**config.mk**
```make
export PLATFORM = asap7
export DESIGN_NAME = seq_encoder_8to3_flat
export DESIGN_NICKNAME = d
export VERILOG_FILES = /design/src/rtl/seq_encoder_8to3_if.sv /design/src/rtl/seq_encoder_8to3.sv /design/src/flat_wrapper.sv
export SDC_FILE = /design/constraint.sdc
export NUM_CORES = 1
export LEC_CHECK = 0
export BUFFER_PORTS_ARGS = -buffer_cell BUFx3_ASAP7_75t_R
export CELL_PAD_IN_SITES_DETAIL_PLACEMENT = 1
export CELL_PAD_IN_SITES_GLOBAL_PLACEMENT = 1
export CORE_MARGIN = 1
export CORE_UTILIZATION = 40
export CORNER = BC
export CTS_CLUSTER_DIAMETER = 30
export DETAILED_ROUTE_END_ITERATION = 12
export GPL_ROUTABILITY_DRIVEN = 0
export GPL_TIMING_DRIVEN = 0
export PLACE_DENSITY = 0.77
export SLEW_MARGIN = 20
export SYNTH_ARGS = -nofsm -noshare
export SYNTH_HDL_FRONTEND = slang
export SYNTH_SLANG_ARGS = --single-unit
```
**constraint.sdc**
```tcl
# times in ps, capacitances in fF
create_clock -name clk -period 175 [get_ports clk]
set_input_delay 26.25 -clock clk [delete_from_list [all_inputs] [get_ports clk]]
set_output_delay 26.25 -clock clk [all_outputs]
set_load 1 [all_outputs]
```
**src/rtl/seq_encoder_8to3_if.sv**
```systemverilog
// Request-vector / encoded-index handshake bundle for seq_encoder_8to3.
// slave is the encoder side, master is the producer/consumer side.
interface seq_encoder_8to3_if;
   logic       req_valid;
   logic [7:0] req_in;
   logic       req_ready;
   logic       idx_valid;
   logic [2:0] idx;
   logic       idx_ready;
   logic [7:0] pending;
   logic       done;
   logic       zero_req;

   modport slave (
      input  req_valid, req_in, idx_ready,
      output req_ready, idx_valid, idx, pending, done, zero_req
   );

   modport master (
      output req_valid, req_in, idx_ready,
      input  req_ready, idx_valid, idx, pending, done, zero_req
   );
endinterface

```
**src/rtl/seq_encoder_8to3.sv**
```systemverilog
// Sequential multi-hot to binary encoder: takes an 8-bit vector and
// emits the index of every set bit, one per handshake, in priority order.
module seq_encoder_8to3 #(
   parameter bit LSB_FIRST = 1'b1
) (
   input  logic                 clk,
   input  logic                 rst,
   seq_encoder_8to3_if.slave    bus
);

   typedef enum logic [1:0] {
      IDLE  = 2'd0,
      SERVE = 2'd1
   } state_t;

   state_t     state_q, state_d;
   logic [7:0] pending_q, pending_d;
   logic       done_q, done_d;
   logic       zero_req_q, zero_req_d;

   logic [2:0] idx_sel;
   logic [7:0] cleared;

   // The last match in scan order wins, giving the priority bit.
   always_comb begin
      idx_sel = 3'd0;
      if (LSB_FIRST) begin
         for (int i = 7; i >= 0; i--)
            if (pending_q[i]) idx_sel = 3'(i);
      end else begin
         for (int i = 0; i < 8; i++)
            if (pending_q[i]) idx_sel = 3'(i);
      end
   end

   assign cleared = pending_q & ~(8'd1 << idx_sel);

   always_ff @(posedge clk or posedge rst) begin
      if (rst) begin
         state_q    <= IDLE;
         pending_q  <= 8'h00;
         done_q     <= 1'b0;
         zero_req_q <= 1'b0;
      end else begin
         state_q    <= state_d;
         pending_q  <= pending_d;
         done_q     <= done_d;
         zero_req_q <= zero_req_d;
      end
   end

   always_comb begin
      state_d    = state_q;
      pending_d  = pending_q;
      done_d     = 1'b0;
      zero_req_d = 1'b0;
      unique case (state_q)
         IDLE: begin
            if (bus.req_valid) begin
               pending_d = bus.req_in;
               if (bus.req_in != 8'h00) state_d = SERVE;
               else zero_req_d = 1'b1;
            end
         end
         SERVE: begin
            if (bus.idx_ready) begin
               pending_d = cleared;
               if (cleared == 8'h00) begin
                  state_d = IDLE;
                  done_d  = 1'b1;
               end
            end
         end
         default: begin
            state_d   = IDLE;
            pending_d = 8'h00;
         end
      endcase
   end

   always_comb begin
      bus.req_ready = (state_q == IDLE);
      bus.idx_valid = (state_q == SERVE);
      bus.idx       = (state_q == SERVE) ? idx_sel : 3'd0;
      bus.pending   = pending_q;
      bus.done      = done_q;
      bus.zero_req  = zero_req_q;
   end

endmodule

```
**src/flat_wrapper.sv**
```systemverilog
// flat-port wrapper written by rule: the top's interface ports become plain ports
module seq_encoder_8to3_flat 
#(
   parameter bit LSB_FIRST = 1'b1
)
  (clk, rst, bus_req_valid, bus_req_in, bus_idx_ready, bus_req_ready, bus_idx_valid, bus_idx, bus_pending, bus_done, bus_zero_req);
  seq_encoder_8to3_if bus_i ();
  input  logic clk;
  input  logic rst;
  input wire logic [$bits(bus_i.req_valid)-1:0] bus_req_valid;
  input wire logic [$bits(bus_i.req_in)-1:0] bus_req_in;
  input wire logic [$bits(bus_i.idx_ready)-1:0] bus_idx_ready;
  output wire logic [$bits(bus_i.req_ready)-1:0] bus_req_ready;
  output wire logic [$bits(bus_i.idx_valid)-1:0] bus_idx_valid;
  output wire logic [$bits(bus_i.idx)-1:0] bus_idx;
  output wire logic [$bits(bus_i.pending)-1:0] bus_pending;
  output wire logic [$bits(bus_i.done)-1:0] bus_done;
  output wire logic [$bits(bus_i.zero_req)-1:0] bus_zero_req;
  assign bus_i.req_valid = bus_req_valid;
  assign bus_i.req_in = bus_req_in;
  assign bus_i.idx_ready = bus_idx_ready;
  assign bus_req_ready = bus_i.req_ready;
  assign bus_idx_valid = bus_i.idx_valid;
  assign bus_idx = bus_i.idx;
  assign bus_pending = bus_i.pending;
  assign bus_done = bus_i.done;
  assign bus_zero_req = bus_i.zero_req;
  seq_encoder_8to3 #(.LSB_FIRST(LSB_FIRST)) u_core (.clk(clk), .rst(rst), .bus(bus_i));
endmodule
```
**asap7_excerpts/config.mk**
```make
# Some lines of asap7/config.mk
# A value set with ?= is a default, which the design's own settings replace.
export DONT_USE_CELLS          = *x1p*_ASAP7* *xp*_ASAP7*
export DONT_USE_CELLS          += SDF* ICG*
export IO_PLACER_H             ?= M4
export IO_PLACER_V             ?= M5
export MIN_ROUTING_LAYER       ?= M2
export MIN_CLK_ROUTING_LAYER   ?= M4
export MAX_ROUTING_LAYER       ?= M7
```
**asap7_excerpts/tech.lef**
```lef
# Some lines of asap7/lef/asap7_tech_1x_201209.lef
LAYER M1
  TYPE ROUTING ;
  DIRECTION VERTICAL ;
  PITCH 0.036 ;
  WIDTH 0.018 ;
END M1
LAYER M2
  TYPE ROUTING ;
  DIRECTION HORIZONTAL ;
  WIDTH 0.018 ;
  PITCH 0.045 0.036 ;
END M2
LAYER M3
  TYPE ROUTING ;
  DIRECTION VERTICAL ;
  PITCH 0.036 ;
  WIDTH 0.018 ;
END M3
LAYER M4
  TYPE ROUTING ;
  DIRECTION HORIZONTAL ;
  PITCH 0.048 ;
  WIDTH 0.024 ;
END M4
LAYER M5
  TYPE ROUTING ;
  DIRECTION VERTICAL ;
  PITCH 0.048 ;
  WIDTH 0.024 ;
END M5
LAYER M6
  TYPE ROUTING ;
  DIRECTION HORIZONTAL ;
  PITCH 0.064 ;
  WIDTH 0.032 ;
END M6
LAYER M7
  TYPE ROUTING ;
  DIRECTION VERTICAL ;
  PITCH 0.064 ;
  WIDTH 0.032 ;
  TYPE ROUTING ;
  DIRECTION VERTICAL ;
END M7
# Some lines of asap7/lef/asap7sc7p5t_28_R_1x_220121a.lef
SITE asap7sc7p5t
  CLASS CORE ;
  SIZE 0.054 BY 0.270 ;
END asap7sc7p5t
```
**asap7_excerpts/setRC.tcl**
```tcl
# Some lines of asap7/setRC.tcl
# kohm/um and fF/um, for estimates until the routed wires are extracted.
set_layer_rc -layer M2 -resistance 4.62311E-02 -capacitance 1.84542E-01
set_layer_rc -layer M3 -resistance 3.63251E-02 -capacitance 1.53955E-01
set_layer_rc -layer M4 -resistance 2.03083E-02 -capacitance 1.89434E-01
set_layer_rc -layer M5 -resistance 1.93005E-02 -capacitance 1.71593E-01
set_layer_rc -layer M6 -resistance 1.18619E-02 -capacitance 1.76146E-01
set_layer_rc -layer M7 -resistance 1.25311E-02 -capacitance 1.47030E-01
set_wire_rc -signal -resistance 3.23151E-02 -capacitance 1.73323E-01
set_wire_rc -clock -resistance 5.13971E-02 -capacitance 1.44549E-01
```
**asap7_excerpts/cells.lib**
```liberty
/* Parts of the Liberty data used for synthesis and timing (excerpt, values as in the source). It
   holds, for a selection of cell families, the type with the most instances after synthesis (run
   1). It also covers part of the worst setup path after layout (run 1). Some of that path's arcs
   have their delay table, in full. The other tables are samples, cut to their first index points.
   All files have the units and conditions of the first. Everything else is left out. */
/* asap7/lib/NLDM/asap7sc7p5t_AO_RVT_FF_nldm_211120.lib.gz */
library (asap7sc7p5t_AO_RVT_FF_nldm_211120) {
  delay_model : table_lookup;
  capacitive_load_unit (1,ff);
  leakage_power_unit : "1pW";
  time_unit : "1ps";
  voltage_unit : "1V";
  nom_temperature : 0;
  nom_voltage : 0.77;
  operating_conditions (PVT_0P77V_0C) {
    process : 1;
    temperature : 0;
    voltage : 0.77;
  }
  cell (AO21x1_ASAP7_75t_R) {
    area : 0.08748;
    leakage_power () {
      value : 82.0151;
    }
    pin (Y) {
      direction : output;
      function : "(A1 * A2) + (B)";
    }
    pin (A1) {
      direction : input;
      capacitance : 0.620008;
    }
    pin (A2) {
      direction : input;
      capacitance : 0.634173;
    }
    pin (B) {
      direction : input;
      capacitance : 0.634463;
    }
  }
}
/* asap7/lib/NLDM/asap7sc7p5t_INVBUF_RVT_FF_nldm_220122.lib.gz */
library (asap7sc7p5t_INVBUF_RVT_FF_nldm_211120) {
  lu_table_template (delay_template_7x7_x1) {
    variable_1 : input_net_transition;
    variable_2 : total_output_net_capacitance;
  }
  cell (BUFx3_ASAP7_75t_R) {
    area : 0.08748;
    pin (Y) {
      direction : output;
      function : "A";
      timing () {
        related_pin : "A";
        timing_sense : positive_unate;
        timing_type : combinational;
        cell_rise (delay_template_7x7_x1) {
          index_1 ("5, 10, 20, 40, 80, 160, 320");
          index_2 ("1.44, 2.88, 5.76, 11.52, 23.04, 46.08, 92.16");
          values ( \
            "11.5991, 13.2707, 16.1685, 21.4832, 31.7658, 52.1587, 92.8633", \
            "13.1278, 14.7776, 17.6644, 22.9715, 33.2555, 53.6453, 94.3518", \
            "15.8255, 17.495, 20.3944, 25.6585, 35.9459, 56.3511, 97.0527", \
            "19.397, 21.1285, 24.0605, 29.4169, 39.6587, 60.0748, 100.767", \
            "24.01, 25.8579, 28.8689, 34.2457, 44.549, 64.9698, 105.804", \
            "29.7434, 31.8028, 35.0564, 40.4207, 50.6544, 71.1613, 111.883", \
            "36.184, 38.5544, 42.1955, 48.0169, 58.3653, 78.6883, 119.356" \
          );
        }
      }
    }
    pin (A) {
      direction : input;
      capacitance : 0.693513;
    }
  }
  cell (INVx1_ASAP7_75t_R) {
    area : 0.04374;
    leakage_power () {
      value : 32.6162;
    }
    pin (Y) {
      direction : output;
      function : "!A";
    }
    pin (A) {
      direction : input;
      capacitance : 0.683716;
    }
  }
}
/* asap7/lib/NLDM/asap7sc7p5t_OA_RVT_FF_nldm_211120.lib.gz */
library (asap7sc7p5t_OA_RVT_FF_nldm_211120) {
  cell (OA211x2_ASAP7_75t_R) {
    area : 0.11664;
    leakage_power () {
      value : 109.87;
    }
    pin (Y) {
      direction : output;
      function : "(A1 * B * C) + (A2 * B * C)";
    }
    pin (A1) {
      direction : input;
      capacitance : 0.541166;
    }
    pin (A2) {
      direction : input;
      capacitance : 0.570419;
    }
    pin (B) {
      direction : input;
      capacitance : 0.437017;
    }
    pin (C) {
      direction : input;
      capacitance : 0.447261;
    }
  }
}
/* asap7/lib/NLDM/asap7sc7p5t_SIMPLE_RVT_FF_nldm_211120.lib.gz */
library (asap7sc7p5t_SIMPLE_RVT_FF_nldm_250407) {
  lu_table_template (delay_template_7x7) {
    variable_1 : input_net_transition;
    variable_2 : total_output_net_capacitance;
  }
  cell (NAND2x1_ASAP7_75t_R) {
    area : 0.08748;
    cell_leakage_power : 73.0228;
    leakage_power () {
      value : 73.0228;
    }
    pin (Y) {
      direction : output;
      function : "(!A) + (!B)";
      timing () {
        related_pin : "B";
        timing_sense : negative_unate;
        timing_type : combinational;
        cell_rise (delay_template_7x7) {
          index_1 ("5, 10, 20, 40, 80, 160, 320");
          index_2 ("0.72, 1.44, 2.88, 5.76, 11.52, 23.04, 46.08");
          values ( \
            "6.22961, 8.31209, 12.2772, 19.9626, 35.14, 65.3641, 125.764", \
            "7.80387, 9.91639, 13.8902, 21.6295, 36.8554, 67.1283, 127.512", \
            "10.0462, 12.84, 17.2648, 25.0184, 40.2995, 70.6058, 131.058", \
            "13.3297, 16.99, 22.7989, 31.8865, 47.2529, 77.6117, 138.115", \
            "18.2496, 23.0692, 30.6842, 42.7136, 61.0688, 91.7357, 152.261", \
            "25.8527, 32.0535, 42.1948, 58.0262, 82.2779, 119.461, 180.477", \
            "38.1517, 46.3585, 59.5284, 80.5217, 112.785, 161.697, 236.168" \
          );
        }
      }
    }
    pin (A) {
      direction : input;
      capacitance : 1.07898;
    }
    pin (B) {
      direction : input;
      capacitance : 1.08055;
    }
  }
}
/* asap7/lib/NLDM/asap7sc7p5t_SEQ_RVT_FF_nldm_220123.lib */
library (asap7sc7p5t_SEQ_RVT_FF_nldm_220123) {
  power_lut_template (passive_power_template_7x1) {
    variable_1 : input_transition_time;
  }
  cell (DFFASRHQNx1_ASAP7_75t_R) {
    area : 0.37908;
    leakage_power () {
      value : 190.671;
    }
    pin (QN) {
      direction : output;
      function : "IQN";
    }
    pin (CLK) {
      direction : input;
      capacitance : 0.503152;
      internal_power () {
        when : "(!D * !RESETN * !SETN * !QN)";
        rise_power (passive_power_template_7x1) {
          index_1 ("5, 10, 20");
          values ( \
            "0.3345, 0.32966, 0.324972" \
          );
        }
      }
    }
    pin (D) {
      direction : input;
      capacitance : 0.623429;
    }
    pin (RESETN) {
      direction : input;
      capacitance : 0.802909;
    }
    pin (SETN) {
      direction : input;
      capacitance : 1.16446;
    }
    ff (IQN,IQNN) {
      clear : "!SETN";
      clocked_on : "CLK";
      next_state : "!D";
      preset : "!RESETN";
    }
  }
}
```
# Word-level counts from Yosys, hierarchy flattened
# Cells that the tools add are included.
# totals
register_bits	12
latch_bits	0
ram_bits	0
romBits	0
input_bits	12
out_inout_bits	15
elab_cells	40
mem_count	0
# op_classes
add_sub_neg	0
multipliers	0
n_div	0
magnitude_cmp	0
eq_ne	5
shifts	1
mux	23
bitwise	2
n_reduce_logical	5
# ops
op	n
3-bit two-way mux	9
8-bit two-way mux	2
8-bit one-hot mux with 2 select lines	1
8-bit AND	1
8-bit logical NOT	1
2-bit two-way mux	4
8-bit inverter	1
8-bit nonzero test	1
1-bit by 3-bit left shift with 8-bit output (first input constant)	1
1-bit two-way mux	6
2-bit by 1-bit != test with 1-bit output (second input constant)	2
2-bit != test (second input constant)	2
2-bit one-hot mux with 2 select lines	1
4-bit AND reduction	1
2-bit by 1-bit == test with 1-bit output (second input constant)	1
2-bit logical NOT	1
2-bit AND reduction	1

# Logic depth before layout (Yosys ltp)
# Gate-level depths: netlist (run 1).
# logic_depth
depth_word	15
depth_mapped	6
depth_no_buf	5

# Least setup slack after synthesis (run 1)
# Ideal clock, no wire load.
# synth_timing
path_kind	reg-to-reg
start	register u_core.pending_q[0] (netlist: u_core.bus.pending[0])
end	register u_core.done_q (netlist: u_core.bus.done)
setup_ps	15.2
arrival_ps	150.5
t_required_ps	159.8
slack_ps	9.3
path_stages_with_launch	7
n_path_buf	1
synth_period_minus_slack_ps	165.7
cell_sequence	DFFASRHQNx1 -> BUFx6f -> AND2x4 -> AND3x2 -> AND5x2 -> OAI21x1 -> NOR3x1
# synth_between
elab_chain_len	8
# synth_rtl
element	line_no	rtl
start, declared	seq_encoder_8to3.sv:17	logic [7:0] pending_q, pending_d;
start signal, assigned	seq_encoder_8to3.sv:46	pending_q <= pending_d;
3-bit two-way mux	seq_encoder_8to3.sv:29	if (pending_q[i]) idx_sel = 3'(i);
1-bit by 3-bit left shift with 8-bit output	seq_encoder_8to3.sv:36	assign cleared = pending_q & ~(8'd1 << idx_sel);
8-bit inverter	seq_encoder_8to3.sv:36	
8-bit AND *	seq_encoder_8to3.sv:36	
8-bit logical NOT *	seq_encoder_8to3.sv:68	if (cleared == 8'h00) begin
1-bit two-way mux *	seq_encoder_8to3.sv:68	
1-bit two-way mux *	seq_encoder_8to3.sv:66	if (bus.idx_ready) begin
1-bit two-way mux *	seq_encoder_8to3.sv:57	unique case (state_q)
via u_core.done_d	seq_encoder_8to3.sv:18	logic done_q, done_d;
end signal, assigned	seq_encoder_8to3.sv:47	done_q <= done_d;
end, declared	seq_encoder_8to3.sv:18	
# Mark *: on every way through the listed nets, which the timed path passes. The rest lies on a longest branch.
# A chain may end at the register's enable or synchronous reset.

# Final worst setup path (run 1)
# layout_timing
start	register u_core.pending_q[5] (netlist: u_core.bus.pending[5])
end	output bus_idx[0]
# layout_between
elab_chain_len	7
# layout_rtl
element	line_no	rtl
3-bit two-way mux (6 in a row)	seq_encoder_8to3.sv:29	
3-bit two-way mux	seq_encoder_8to3.sv:84	bus.idx = (state_q == SERVE) ? idx_sel : 3'd0;
end, declared	flat_wrapper.sv:15	output wire logic [$bits(bus_i.idx)-1:0] bus_idx;
# Every way passes these cells.

# The excerpt's cells in the synthesized netlist (run 1)
# synth_cell_usage
cell_type	n	area_um2
INVx1	12	0.525
DFFASRHQNx1	11	4.170
AO21x1	11	0.962
NAND2x1	10	0.875
OA211x2	5	0.583
types not in the excerpt (23)	46	5.176
total	95	12.291

# Slew, load and delay along the final worst setup path (run 1)
# Loads are pin plus wire capacitance. Wire resistance can move a delay away from a plain table lookup.
# layout_path_start
path_kind	reg-to-output
launch_clock_arrival_ps	30.3
# layout_path_arcs
cell_type	pins	edge_in_out	wire_delay_in_ps	input_slew_ps	fanout	output_load_fF	arc_delay_ps	t_out_ps
DFFASRHQNx1	CLK->QN	rise->fall	0.0	16.7	6	5.00	56.8	87.2
NAND2x1	B->Y	fall->rise	0.8	39.4	1	0.69	13.1	101.0
AO21x1	B->Y	rise->rise	0.1	14.1	2	1.46	14.8	115.9
AO21x1	A1->Y	rise->rise	0.1	12.6	1	0.73	13.6	129.6
AND3x1	C->Y	rise->rise	0.1	7.8	1	0.76	17.6	147.3
BUFx3	A->Y	rise->rise	0.1	9.6	1	1.18	12.7	160.0
# layout_path_end
arrival_ps	160.1
t_required_ps	148.8
slack_ps	-11.4

==> results of run 1 <==
synth_stat cells (all sizes together) (2+ instances only):
master,instances
AND4,2
AO21,11
AND3,6
NAND2,10
AND2,6
AOI21,6
INV,13
NOR2,3
OA21,4
BUF,6
OA22,2
OA211,5
DFFASRHQN,11
metrics by stage:
step	util [%]	total power [mW]	setup TNS, ps	hold slack (ps)
finish	59.5	0.923	-30.1	8.09
global route	59.5	0.957	-61.1	9.01
CTS	59.2	0.906	-32.0	8.35
detailed placement	54.4	0.747	0	41.9
global placement	54.4	0.744	0	41.0
floorplan	-	0.598	0	25.8
state kept, by name, summed over array words and instances, names as in the netlist:
register             flops
u_core.bus.pending       8
u_core.bus.done          1
u_core.bus.zero_req      1
u_core.state_q           1
routing by layer:
layer / vias up / global-route usage, % / part of all wire, %
M7: - / 0 / 0
M3: 50 / 14.1 / 50
M5: 0 / 1.98 / 5.0
M6: 0 / 0 / 0
M1: 416 / - / -
M2: 546 / 14.2 / 37
M4: 21 / 2.80 / 7.3
power breakdown:
group,switching (mW),internal (mW)
combinational,0.293,0.394
sequential,0.0326,0.138
clock,0.0339,0.0303
total,0.359,0.563
critical path: stages, from the launching register on:
cell and delay (ps):
DFFASRHQNx1 57, NAND2x1 13, AO21x1 15, AO21x1 14, AND3x1 18, BUFx3 13
worst paths after layout:
| kind | from | end | slack, ps |
|---|---|---|---|
| min in group clk | bus_req_in[6] | u_core.bus.pending[6] | 15 |
| setup reg to reg | u_core.bus.pending[5] | u_core.state_q[0] | -5 |
| hold / removal | rst | u_core.bus.pending[0] | 8 |
| max in group asynchronous | rst | u_core.bus.pending[4] | 154 |
| hold reg to reg | u_core.bus.pending[4] | u_core.bus.pending[4] | 64 |
| setup / recovery | u_core.bus.pending[5] | bus_idx[0] | -11 |
logic make-up (layout without fill, tap and decap cells):
| kind of cell | count (synthesis) | in the layout |
|---|---|---|
| flops | 11 | 11 |
| simple gates | 32 | 32 |
| buf+inv | 19 | 60 |
| compound gates | 31 | 31 |
| fa+ha+maj | 1 | 1 |
| other cells | 1 | 11 |
area by class of cell:
type / count / area [sq um]
buffer: 5 / 0.539
tap: 40 / 1.17
fill: 243 / 12.1
sequential: 11 / 4.17
multi-input combinational: 64 / 6.98
clock buffer: 4 / 0.292
inverter: 13 / 0.612
tie: 11 / 0.481
timing repair buffer: 38 / 3.44
timing repair:
| action | in CTS | in global routing |
|---|---|---|
| setup buffers | 11 | 1 |
| setup endpoints to repair | 4 | 5 |
| pin swaps | 5 | 2 |
| resized for setup | 2 | 3 |
| cloned | 0 | 0 |
==> results.py, run 1 <==
metrics = {
    "cells_and_area": {
        "fin_cells": 186,
        "layout-drive-gt1-share_pct": 49.3,
        "areaGrowthSynthToFinish_pct": 43.9,
        "layout_commonest_cell": "BUFx3",
        "antenna_cells": 0,
        "final_cell_mix": "38 x BUFx3, 11 x INVx1, 11 x AO21x1, 11 x DFFASRHQNx1, 11 x TIEHIx1",
        "layout.nets": 159,
        "design_area_sq_um": 17.7,
    },
    "power": {
        "peakVddDrop_v": 0.0248,
        "p_leak_nw": 10.0,
        "p_per_area_nw_per_um2": 52200,
    },
    "sta": {
        "post-route-period-util_pct": 107,
        "finalSetupViolCount": 4,
        "slew_headroom_pct": 78.1,
        "maxSlewViolCount": 0,
        "rsz0062_at_grt": "yes",
        "fin_ws_ps": -11.4,
        "min_period_ps": 186,
        "worst_pin_slew_ps": 70.2,
        "finalHoldViolations": 0,
        "fmax_ghz": 5.37,
        "fin_skew_ps": 2.31,
    },
    "die": {
        "dieArea_sq_um": 56.9,
        "start_util_pct": 41.3,
        "core_area_sq_um": 29.7,
        "die_h_um": 7.54,
        "ios": 27,
        "die_w_um": 7.54,
        "row_count": 20,
    },
    "clock_tree": {
        "cts_sinks": 11,
        "cts_max_level": 1,
        "numCtsBuffers": 3,
        "worst_setup_hold_path_clk_slew_ps": 17,
        "root_buffer": "BUFx2",
        "cts_hold_buffers": 0,
        "clock_latency_ps": 31,
        "clock_path_buffers": 2,
        "cts_tree": "done",
    },
    "placement": {
        "dp.cells": 171,
        "io_buffers": 26,
        "dp_hpwl_um": 225,
        "placed_cell_area_sq_um": 16.2,
        "post-place-ws_ps": 1.59,
    },
    "global_route": {
        "grt_usage_pct": 6.80,
        "grt_pass1_wl_um": 492,
        "grt_pass1_vias": 1067,
        "grt_max_degree": 12,
        "grt.overflow.total": 0,
    },
    "detailed_routing": {
        "dr.pass1.iters": 2,
        "wl_um": 302,
        "drc": 0,
        "viasPerCell": 5.55,
        "vias": 1033,
        "m3_length_um": 152,
        "wl_per_cell_um": 1.62,
        "antenna_left": 0,
        "drt-m2-wl_um": 111,
        "wl_m4_um": 22,
        "drtIter0Drc": 22,
    },
    "outcome": {
        "violations": "negative setup slack",
        "status": "complete, but fails checks",
    },
    "yosys": {
        "synth-compound-area-share_pct": 28.1,
        "synth_comb_area_leader": "compound AO/OA/AOI/OAI gates",
        "yosysWarningCount": 1,
        "yosys.area_share.simple_pct": 26.3,
        "avgSynthCellArea_sq_um": 0.129,
        "synth.distinct_cells": 28,
        "async_reset_ff_share_pct": 100,
        "yosys.area_share.adder_pct": 1.07,
        "synth_top_area_share_pct": 33.9,
        "yosys.area.top_type": "DFFASRHQNx1",
        "synthTopCellsByArea": "DFFASRHQNx1 34%, AO21x1 7.8%, NAND2x1 7.1%, AOI21x1 5.7%, OA211x2 4.7%",
        "synth_ff_type": "DFFASRHQNx1",
        "synthCells": 95,
        "synth_xor_area_share_pct": 0,
        "synth_seq_cells": 11,
        "syn_area_sq_um": 12.3,
        "seq_area_frac_synth_pct": 33.9,
    },
    "critical_path": {
        "reg2reg_depth": 6,
        "worstSetupPathType": "reg -> out",
        "setup.worst_path.end_class": "output pin",
        "start_kind": "flop",
        "cp_max_fo": 6,
        "required_ps": 149,
        "cp.arrival_ps": 160,
    },
    "job": {
        "maxCapViolations": 0,
    },
    "hold_path": {
        "hold_class": "in -> async",
    },
}
Note: power is estimated with default switching activity, not from simulation.
==> run 2, diff against run 1 <==
--- a/config.mk
+++ b/config.mk
@@ -5,6 +5,7 @@
 export SDC_FILE = /design/constraint.sdc
 export NUM_CORES = 1
 export LEC_CHECK = 0
+export ABC_AREA = 1
 export BUFFER_PORTS_ARGS = -buffer_cell BUFx3_ASAP7_75t_R
 export CELL_PAD_IN_SITES_DETAIL_PLACEMENT = 1
 export CELL_PAD_IN_SITES_GLOBAL_PLACEMENT = 1
==> results.py, run 2 <==
metrics = {
    "outcome": {
        "status": "complete, but fails checks",
        "violations": "negative setup slack",
    },
    "global_route": {
        "grt_max_degree": 12,
        "grt.overflow.total": 0,
        "grt_pass1_wl_um": 494,
        "grt_pass1_vias": 1144,
        "grt_usage_pct": 6.71,
    },
    "clock_tree": {
        "cts_tree": "done",
        "numCtsBuffers": 3,
        "clock_latency_ps": 30,
        "root_buffer": "BUFx2",
        "cts_max_level": 1,
        "clock_path_buffers": 2,
        "cts_sinks": 11,
        "worst_setup_hold_path_clk_slew_ps": 15,
    },
    "cells_and_area": {
        "final_cell_mix": "45 x BUFx3, 17 x INVx1, 12 x NOR2x1",
        "layout-drive-gt1-share_pct": 43.3,
        "largest_register_ffs": 8,
        "design_area_sq_um": 18.6,
        "layout_commonest_cell": "BUFx3",
        "nFillCells": 263,
        "areaGrowthSynthToFinish_pct": 46.8,
        "antenna_cells": 0,
        "layout.nets": 177,
        "fin_cells": 204,
    },
    "detailed_routing": {
        "antenna_left": 0,
        "wl_per_cell_um": 1.45,
        "drtIter0Drc": 29,
        "vias": 1048,
        "drc": 0,
        "viasPerCell": 5.14,
        "dr.pass1.iters": 2,
        "wl_um": 296,
    },
    "power": {
        "p_per_area_nw_per_um2": 52500,
        "p_leak_nw": 10.2,
        "power_switching_mw": 0.452,
        "pwr-share-comb_pct": 77.3,
        "internal_power_mw": 0.523,
        "peakVddDrop_v": 0.0228,
        "seqPwrFrac_pct": 16.3,
        "total_power_mw": 0.975,
        "power_frac_clock_pct": 6.4,
        "switching_share_pct": 46.4,
    },
    "sta": {
        "tns_ps": -66.0,
        "hold_slack_ps": 8.47,
        "finalSetupViolCount": 6,
        "fmax_ghz": 5.31,
        "maxSlewViolCount": 0,
        "fin_skew_ps": 1.61,
        "min_period_ps": 188,
        "fin_ws_ps": -13.2,
        "rsz0062_at_grt": "yes",
        "worst_pin_slew_ps": 69.0,
        "post-route-period-util_pct": 108,
        "finalHoldViolations": 0,
        "slew_headroom_pct": 78.4,
    },
    "placement": {
        "placed_cell_area_sq_um": 16.5,
        "dp_hpwl_um": 230,
        "io_buffers": 26,
        "dp.cells": 181,
    },
    "yosys": {
        "synth.distinct_cells": 24,
        "syn_area_sq_um": 12.7,
        "synth_seq_cells": 11,
        "synth_ff_type": "DFFASRHQNx1",
        "yosysMostFrequentCell": "INVx1",
        "async_reset_ff_share_pct": 100,
        "synthTopCellsByArea": "DFFASRHQNx1 33%, NOR2x1 9.0%, OAI21x1 8.3%, AO21x1 6.9%, INVx1 6.6%",
        "avgSynthCellArea_sq_um": 0.121,
        "yosys.area.top_type": "DFFASRHQNx1",
        "synth_top_area_share_pct": 32.9,
        "seq_area_frac_synth_pct": 32.9,
        "synthCells": 105,
        "yosysWarningCount": 1,
        "synthTopCellsByCount": "19 x INVx1, 13 x NOR2x1, 11 x DFFASRHQNx1",
    },
    "critical_path": {
        "cp.arrival_ps": 206,
        "worstSetupPathType": "reg -> reg",
        "r2r_start": "u_core.bus.pending[5]",
        "setup.worst_path.end_class": "flop",
        "cp_max_fo": 4,
        "r2r_slack_ps": -13,
        "reg2reg_depth": 9,
        "r2r_end": "u_core.bus.done",
        "start_kind": "flop",
        "required_ps": 193,
    },
    "hold_path": {
        "hold_class": "in -> async",
    },
    "die": {
        "die_h_um": 7.62,
        "row_count": 20,
        "core_area_sq_um": 30.0,
        "ios": 27,
        "die_w_um": 7.62,
        "dieArea_sq_um": 58.1,
        "start_util_pct": 42.1,
    },
    "job": {
        "maxCapViolations": 0,
    },
}
-- run 2: changes by cell type in the layout (fill, tap and decap cells not counted), moves of 3 or more --
| cell | before | now |
|---|---|---|
| INVx2 | 1 | 5 |
| NOR2x1 | 3 | 12 |
| AND3x1 | 5 | 2 |
| NAND2x1 | 9 | 6 |
| BUFx6f | 4 | 1 |
| OAI22x1 | 0 | 3 |
| INVx1 | 11 | 17 |
| BUFx3 | 38 | 45 |
| OA21x2 | 4 | 0 |
| OAI21x1 | 1 | 9 |
| OA211x2 | 5 | 0 |
-- run 2: final cells by class --
| cell class | instances | area [sq um] | area share (%) |
|---|---|---|---|
| Multi-Input combinational cell | 67 | 7.10 | 38.2 |
| Sequential cell | 11 | 4.17 | 22.4 |
| Timing Repair Buffer | 45 | 3.94 | 21.2 |
| Inverter | 24 | 1.21 | 6.51 |
| Tap cell | 40 | 1.17 | 6.28 |
| Tie cell | 11 | 0.481 | 2.59 |
| Clock buffer | 4 | 0.292 | 1.57 |
| Buffer | 2 | 0.219 | 1.18 |
-- run 2: cell families after synthesis --
| logic type | synth area share (%) |
|---|---|
| buffers and inverters | 11.1 |
| other | 0.346 |
| DFF | 32.9 |
| and+or+nand+nor | 28.5 |
| AOI/OAI and AO/OA | 27.2 |
-- run 2: power by group through the flow --
stage | Sequential (mW) | Combinational [mW] | Clock, mW
6_report | 0.159 | 0.753 | 0.0627
3_3_place_gp | 0.188 | 0.586 | 0
5_1_grt | 0.161 | 0.789 | 0.0678
2_1_floorplan | 0.184 | 0.450 | 0
4_1_cts | 0.159 | 0.739 | 0.0642
3_5_place_dp | 0.190 | 0.591 | 0
-- run 2: per-stage QoR --
stage / worst slack, ps / util (%)
after detailed placement: -16.7 / 55.1
after global placement: -17.1 / 55.1
after global routing: -20.0 / 61.8
final: -13.2 / 61.8
after floorplan: -6.77 / -
after CTS: -17.1 / 61.3
-- run 2: repair_timing --
action	4_1_cts	5_1_grt
endpoints found under the setup margin	10	8
gates resized for setup	2	0
hold buffers	0	0
pin swaps	12	9
setup buffers	17	2
-- run 2: worst max-delay path by stage --
stage | from | end
floorplan | u_core.bus.pending[6] | u_core.bus.done
global placement | u_core.bus.pending[6] | u_core.bus.done
detailed placement | u_core.bus.pending[6] | u_core.bus.done
CTS | u_core.bus.pending[6] | bus_idx[0]
global route | u_core.bus.pending[6] | bus_idx[0]
finish | u_core.bus.pending[5] | u_core.bus.done
-- run 2: critical path: stages (launching register included) --
cell and delay, ps:
DFFASRHQNx1 53, NAND2x1 21, OAI21x1 14, NAND2x2 17, BUFx3 16, INVx2 5
NOR2x1 8, NAND2x1 10, AOI21x1 15, AND2x4 15
-- run 2: per-layer routing --
layer	track usage (%)	routed length, um
M3	14.0	143
M5	3.03	13
M6	0	0
M7	0	0
M2	14.0	119
M4	1.63	19
==> run 3, diff against run 2 <==
--- a/config.mk
+++ b/config.mk
@@ -21,3 +21,4 @@
 export SYNTH_ARGS = -nofsm -noshare
 export SYNTH_HDL_FRONTEND = slang
 export SYNTH_SLANG_ARGS = --single-unit
+export TNS_END_PERCENT = 50
==> results.py, run 3 (synthesis gave the netlist of run 2 again) <==
metrics = {
    "clock_tree": {
        "root_buffer": "BUFx2",
        "numCtsBuffers": 3,
        "cts_sinks": 11,
        "clock_path_buffers": 2,
        "clock_latency_ps": 30,
        "cts_tree": "done",
        "cts_max_level": 1,
        "worst_setup_hold_path_clk_slew_ps": 16,
    },
    "cells_and_area": {
        "largest_register_ffs": 8,
        "final_cell_mix": "43 x BUFx3, 18 x INVx1, 12 x NOR2x1",
        "layout.nets": 175,
        "layout-drive-gt1-share_pct": 42.0,
        "areaGrowthSynthToFinish_pct": 45.3,
        "layout_commonest_cell": "BUFx3",
        "antenna_cells": 0,
    },
    "detailed_routing": {
        "drc": 0,
        "m3_length_um": 156,
        "drt-m2-wl_um": 124,
        "wl_m4_um": 24,
        "wl_um": 317,
        "antenna_left": 0,
        "viasPerCell": 5.50,
        "vias": 1110,
        "dr.pass1.iters": 2,
        "wl_per_cell_um": 1.57,
        "drtIter0Drc": 19,
    },
    "global_route": {
        "grt_max_degree": 12,
        "grt_pass1_wl_um": 525,
        "grt_pass1_vias": 1106,
        "grt_usage_pct": 7.15,
        "grt.overflow.total": 0,
    },
    "die": {
        "die_w_um": 7.62,
        "row_count": 20,
        "core_area_sq_um": 30.0,
        "start_util_pct": 42.1,
        "ios": 27,
        "dieArea_sq_um": 58.1,
        "die_h_um": 7.62,
    },
    "critical_path": {
        "cp_max_fo": 4,
        "reg2reg_depth": 10,
        "r2r_end": "u_core.bus.done",
        "max_stage_delay_ps": 55,
        "worstSetupPathType": "reg -> out",
        "cpLargestDelayFamily": "simple AND/OR/NAND/NOR gates",
        "crit_chain": "NAND2x1, NOR2x1, NOR2x2, AND2x2, BUFx3",
        "critPathSlowestCell": "DFFASRHQNx1",
        "setup.worst_path.end_class": "output pin",
        "cp.arrival_ps": 164,
        "start_kind": "flop",
        "required_ps": 149,
        "path_buf_inv": 1,
        "r2r_slack_ps": -12,
        "r2r_start": "u_core.bus.pending[6]",
    },
    "sta": {
        "finalHoldViolations": 0,
        "fmax_ghz": 5.26,
        "post-route-period-util_pct": 109,
        "finalSetupViolCount": 6,
        "slew_headroom_pct": 77.1,
        "min_period_ps": 190,
        "maxSlewViolCount": 0,
        "tns_ps": -67.2,
        "worst_pin_slew_ps": 73.4,
        "fin_skew_ps": 1.55,
        "fin_ws_ps": -15.1,
        "rsz0062_at_grt": "yes",
    },
    "job": {
        "maxCapViolations": 0,
    },
    "hold_path": {
        "hold_class": "in -> async",
    },
    "power": {
        "p_per_area_nw_per_um2": 52700,
        "peakVddDrop_v": 0.0240,
        "total_power_mw": 0.968,
        "p_leak_nw": 10.0,
    },
    "outcome": {
        "violations": "negative setup slack",
        "status": "complete, but fails checks",
    },
    "placement": {
        "io_buffers": 26,
        "dp_hpwl_um": 239,
    },
}
==> run 3: cell types whose count changed in the layout (fill, tap and decap cells not counted) <==
cell	previous run	this run
BUFx3	45	43
INVx2	5	4
INVx1	17	18
==> run 3: report_power, final <==
group | internal (mW) | switching [mW]
Clock | 0.0303 | 0.0339
Combinational | 0.351 | 0.391
Sequential | 0.133 | 0.0296
Total | 0.514 | 0.454
==> run 3: per-stage QoR <==
stage	setup slack (ps)	utilization [%]	cells	cell area [sq um]	hold WS (ps)
floorplan	-6.77	-	115	13.1	25.8
global placement	-15.9	55.0	181	16.5	40.8
detailed placement	-18.9	55.0	181	16.5	41.9
CTS	-18.0	60.4	200	18.2	8.16
global route	-22.9	61.2	202	18.4	6.91
finish	-15.1	61.2	202	18.4	8.39
==> run 3: final cells by class <==
cell class | instances | area [sq um]
flip-flops and latches | 11 | 4.17
fillers | 261 | 11.6
repair buffers | 43 | 3.76
multi-input cells | 67 | 7.10
plain buffers | 2 | 0.219
tie cells | 11 | 0.481
clock buffers | 4 | 0.292
inverters | 24 | 1.20
well taps | 40 | 1.17
==> run 3: routing by layer <==
layer | up-vias | track usage (%) | part of all wire, %
M3 | 59 | 14.2 | 49
M7 | - | 0 | 0
M4 | 15 | 1.91 | 7.6
M5 | 0 | 2.96 | 3.8
M2 | 604 | 15.9 | 39
M6 | 0 | 0 | 0
M1 | 432 | - | -
==> run 3: what timing repair did <==
action | 4_1_cts | 5_1_grt
setup buffers | 15 | 2
endpoints found under the setup margin | 10 | 10
pin swaps | 6 | 5
gates resized for setup | 1 | 1
hold buffers | 0 | 0
==> run 3: how the worst max path moves through the flow <==
stage,from,endpoint,slack (ps),depth (start not counted)
2_1_floorplan,u_core.bus.pending[6],u_core.bus.done,-7,9
3_3_place_gp,u_core.bus.pending[6],u_core.bus.done,-16,8
3_5_place_dp,u_core.bus.pending[6],u_core.bus.done,-19,8
4_1_cts,u_core.bus.pending[6],bus_idx[0],-18,8
5_1_grt,u_core.bus.pending[5],bus_idx[2],-23,5
6_report,u_core.bus.pending[5],bus_idx[2],-15,5
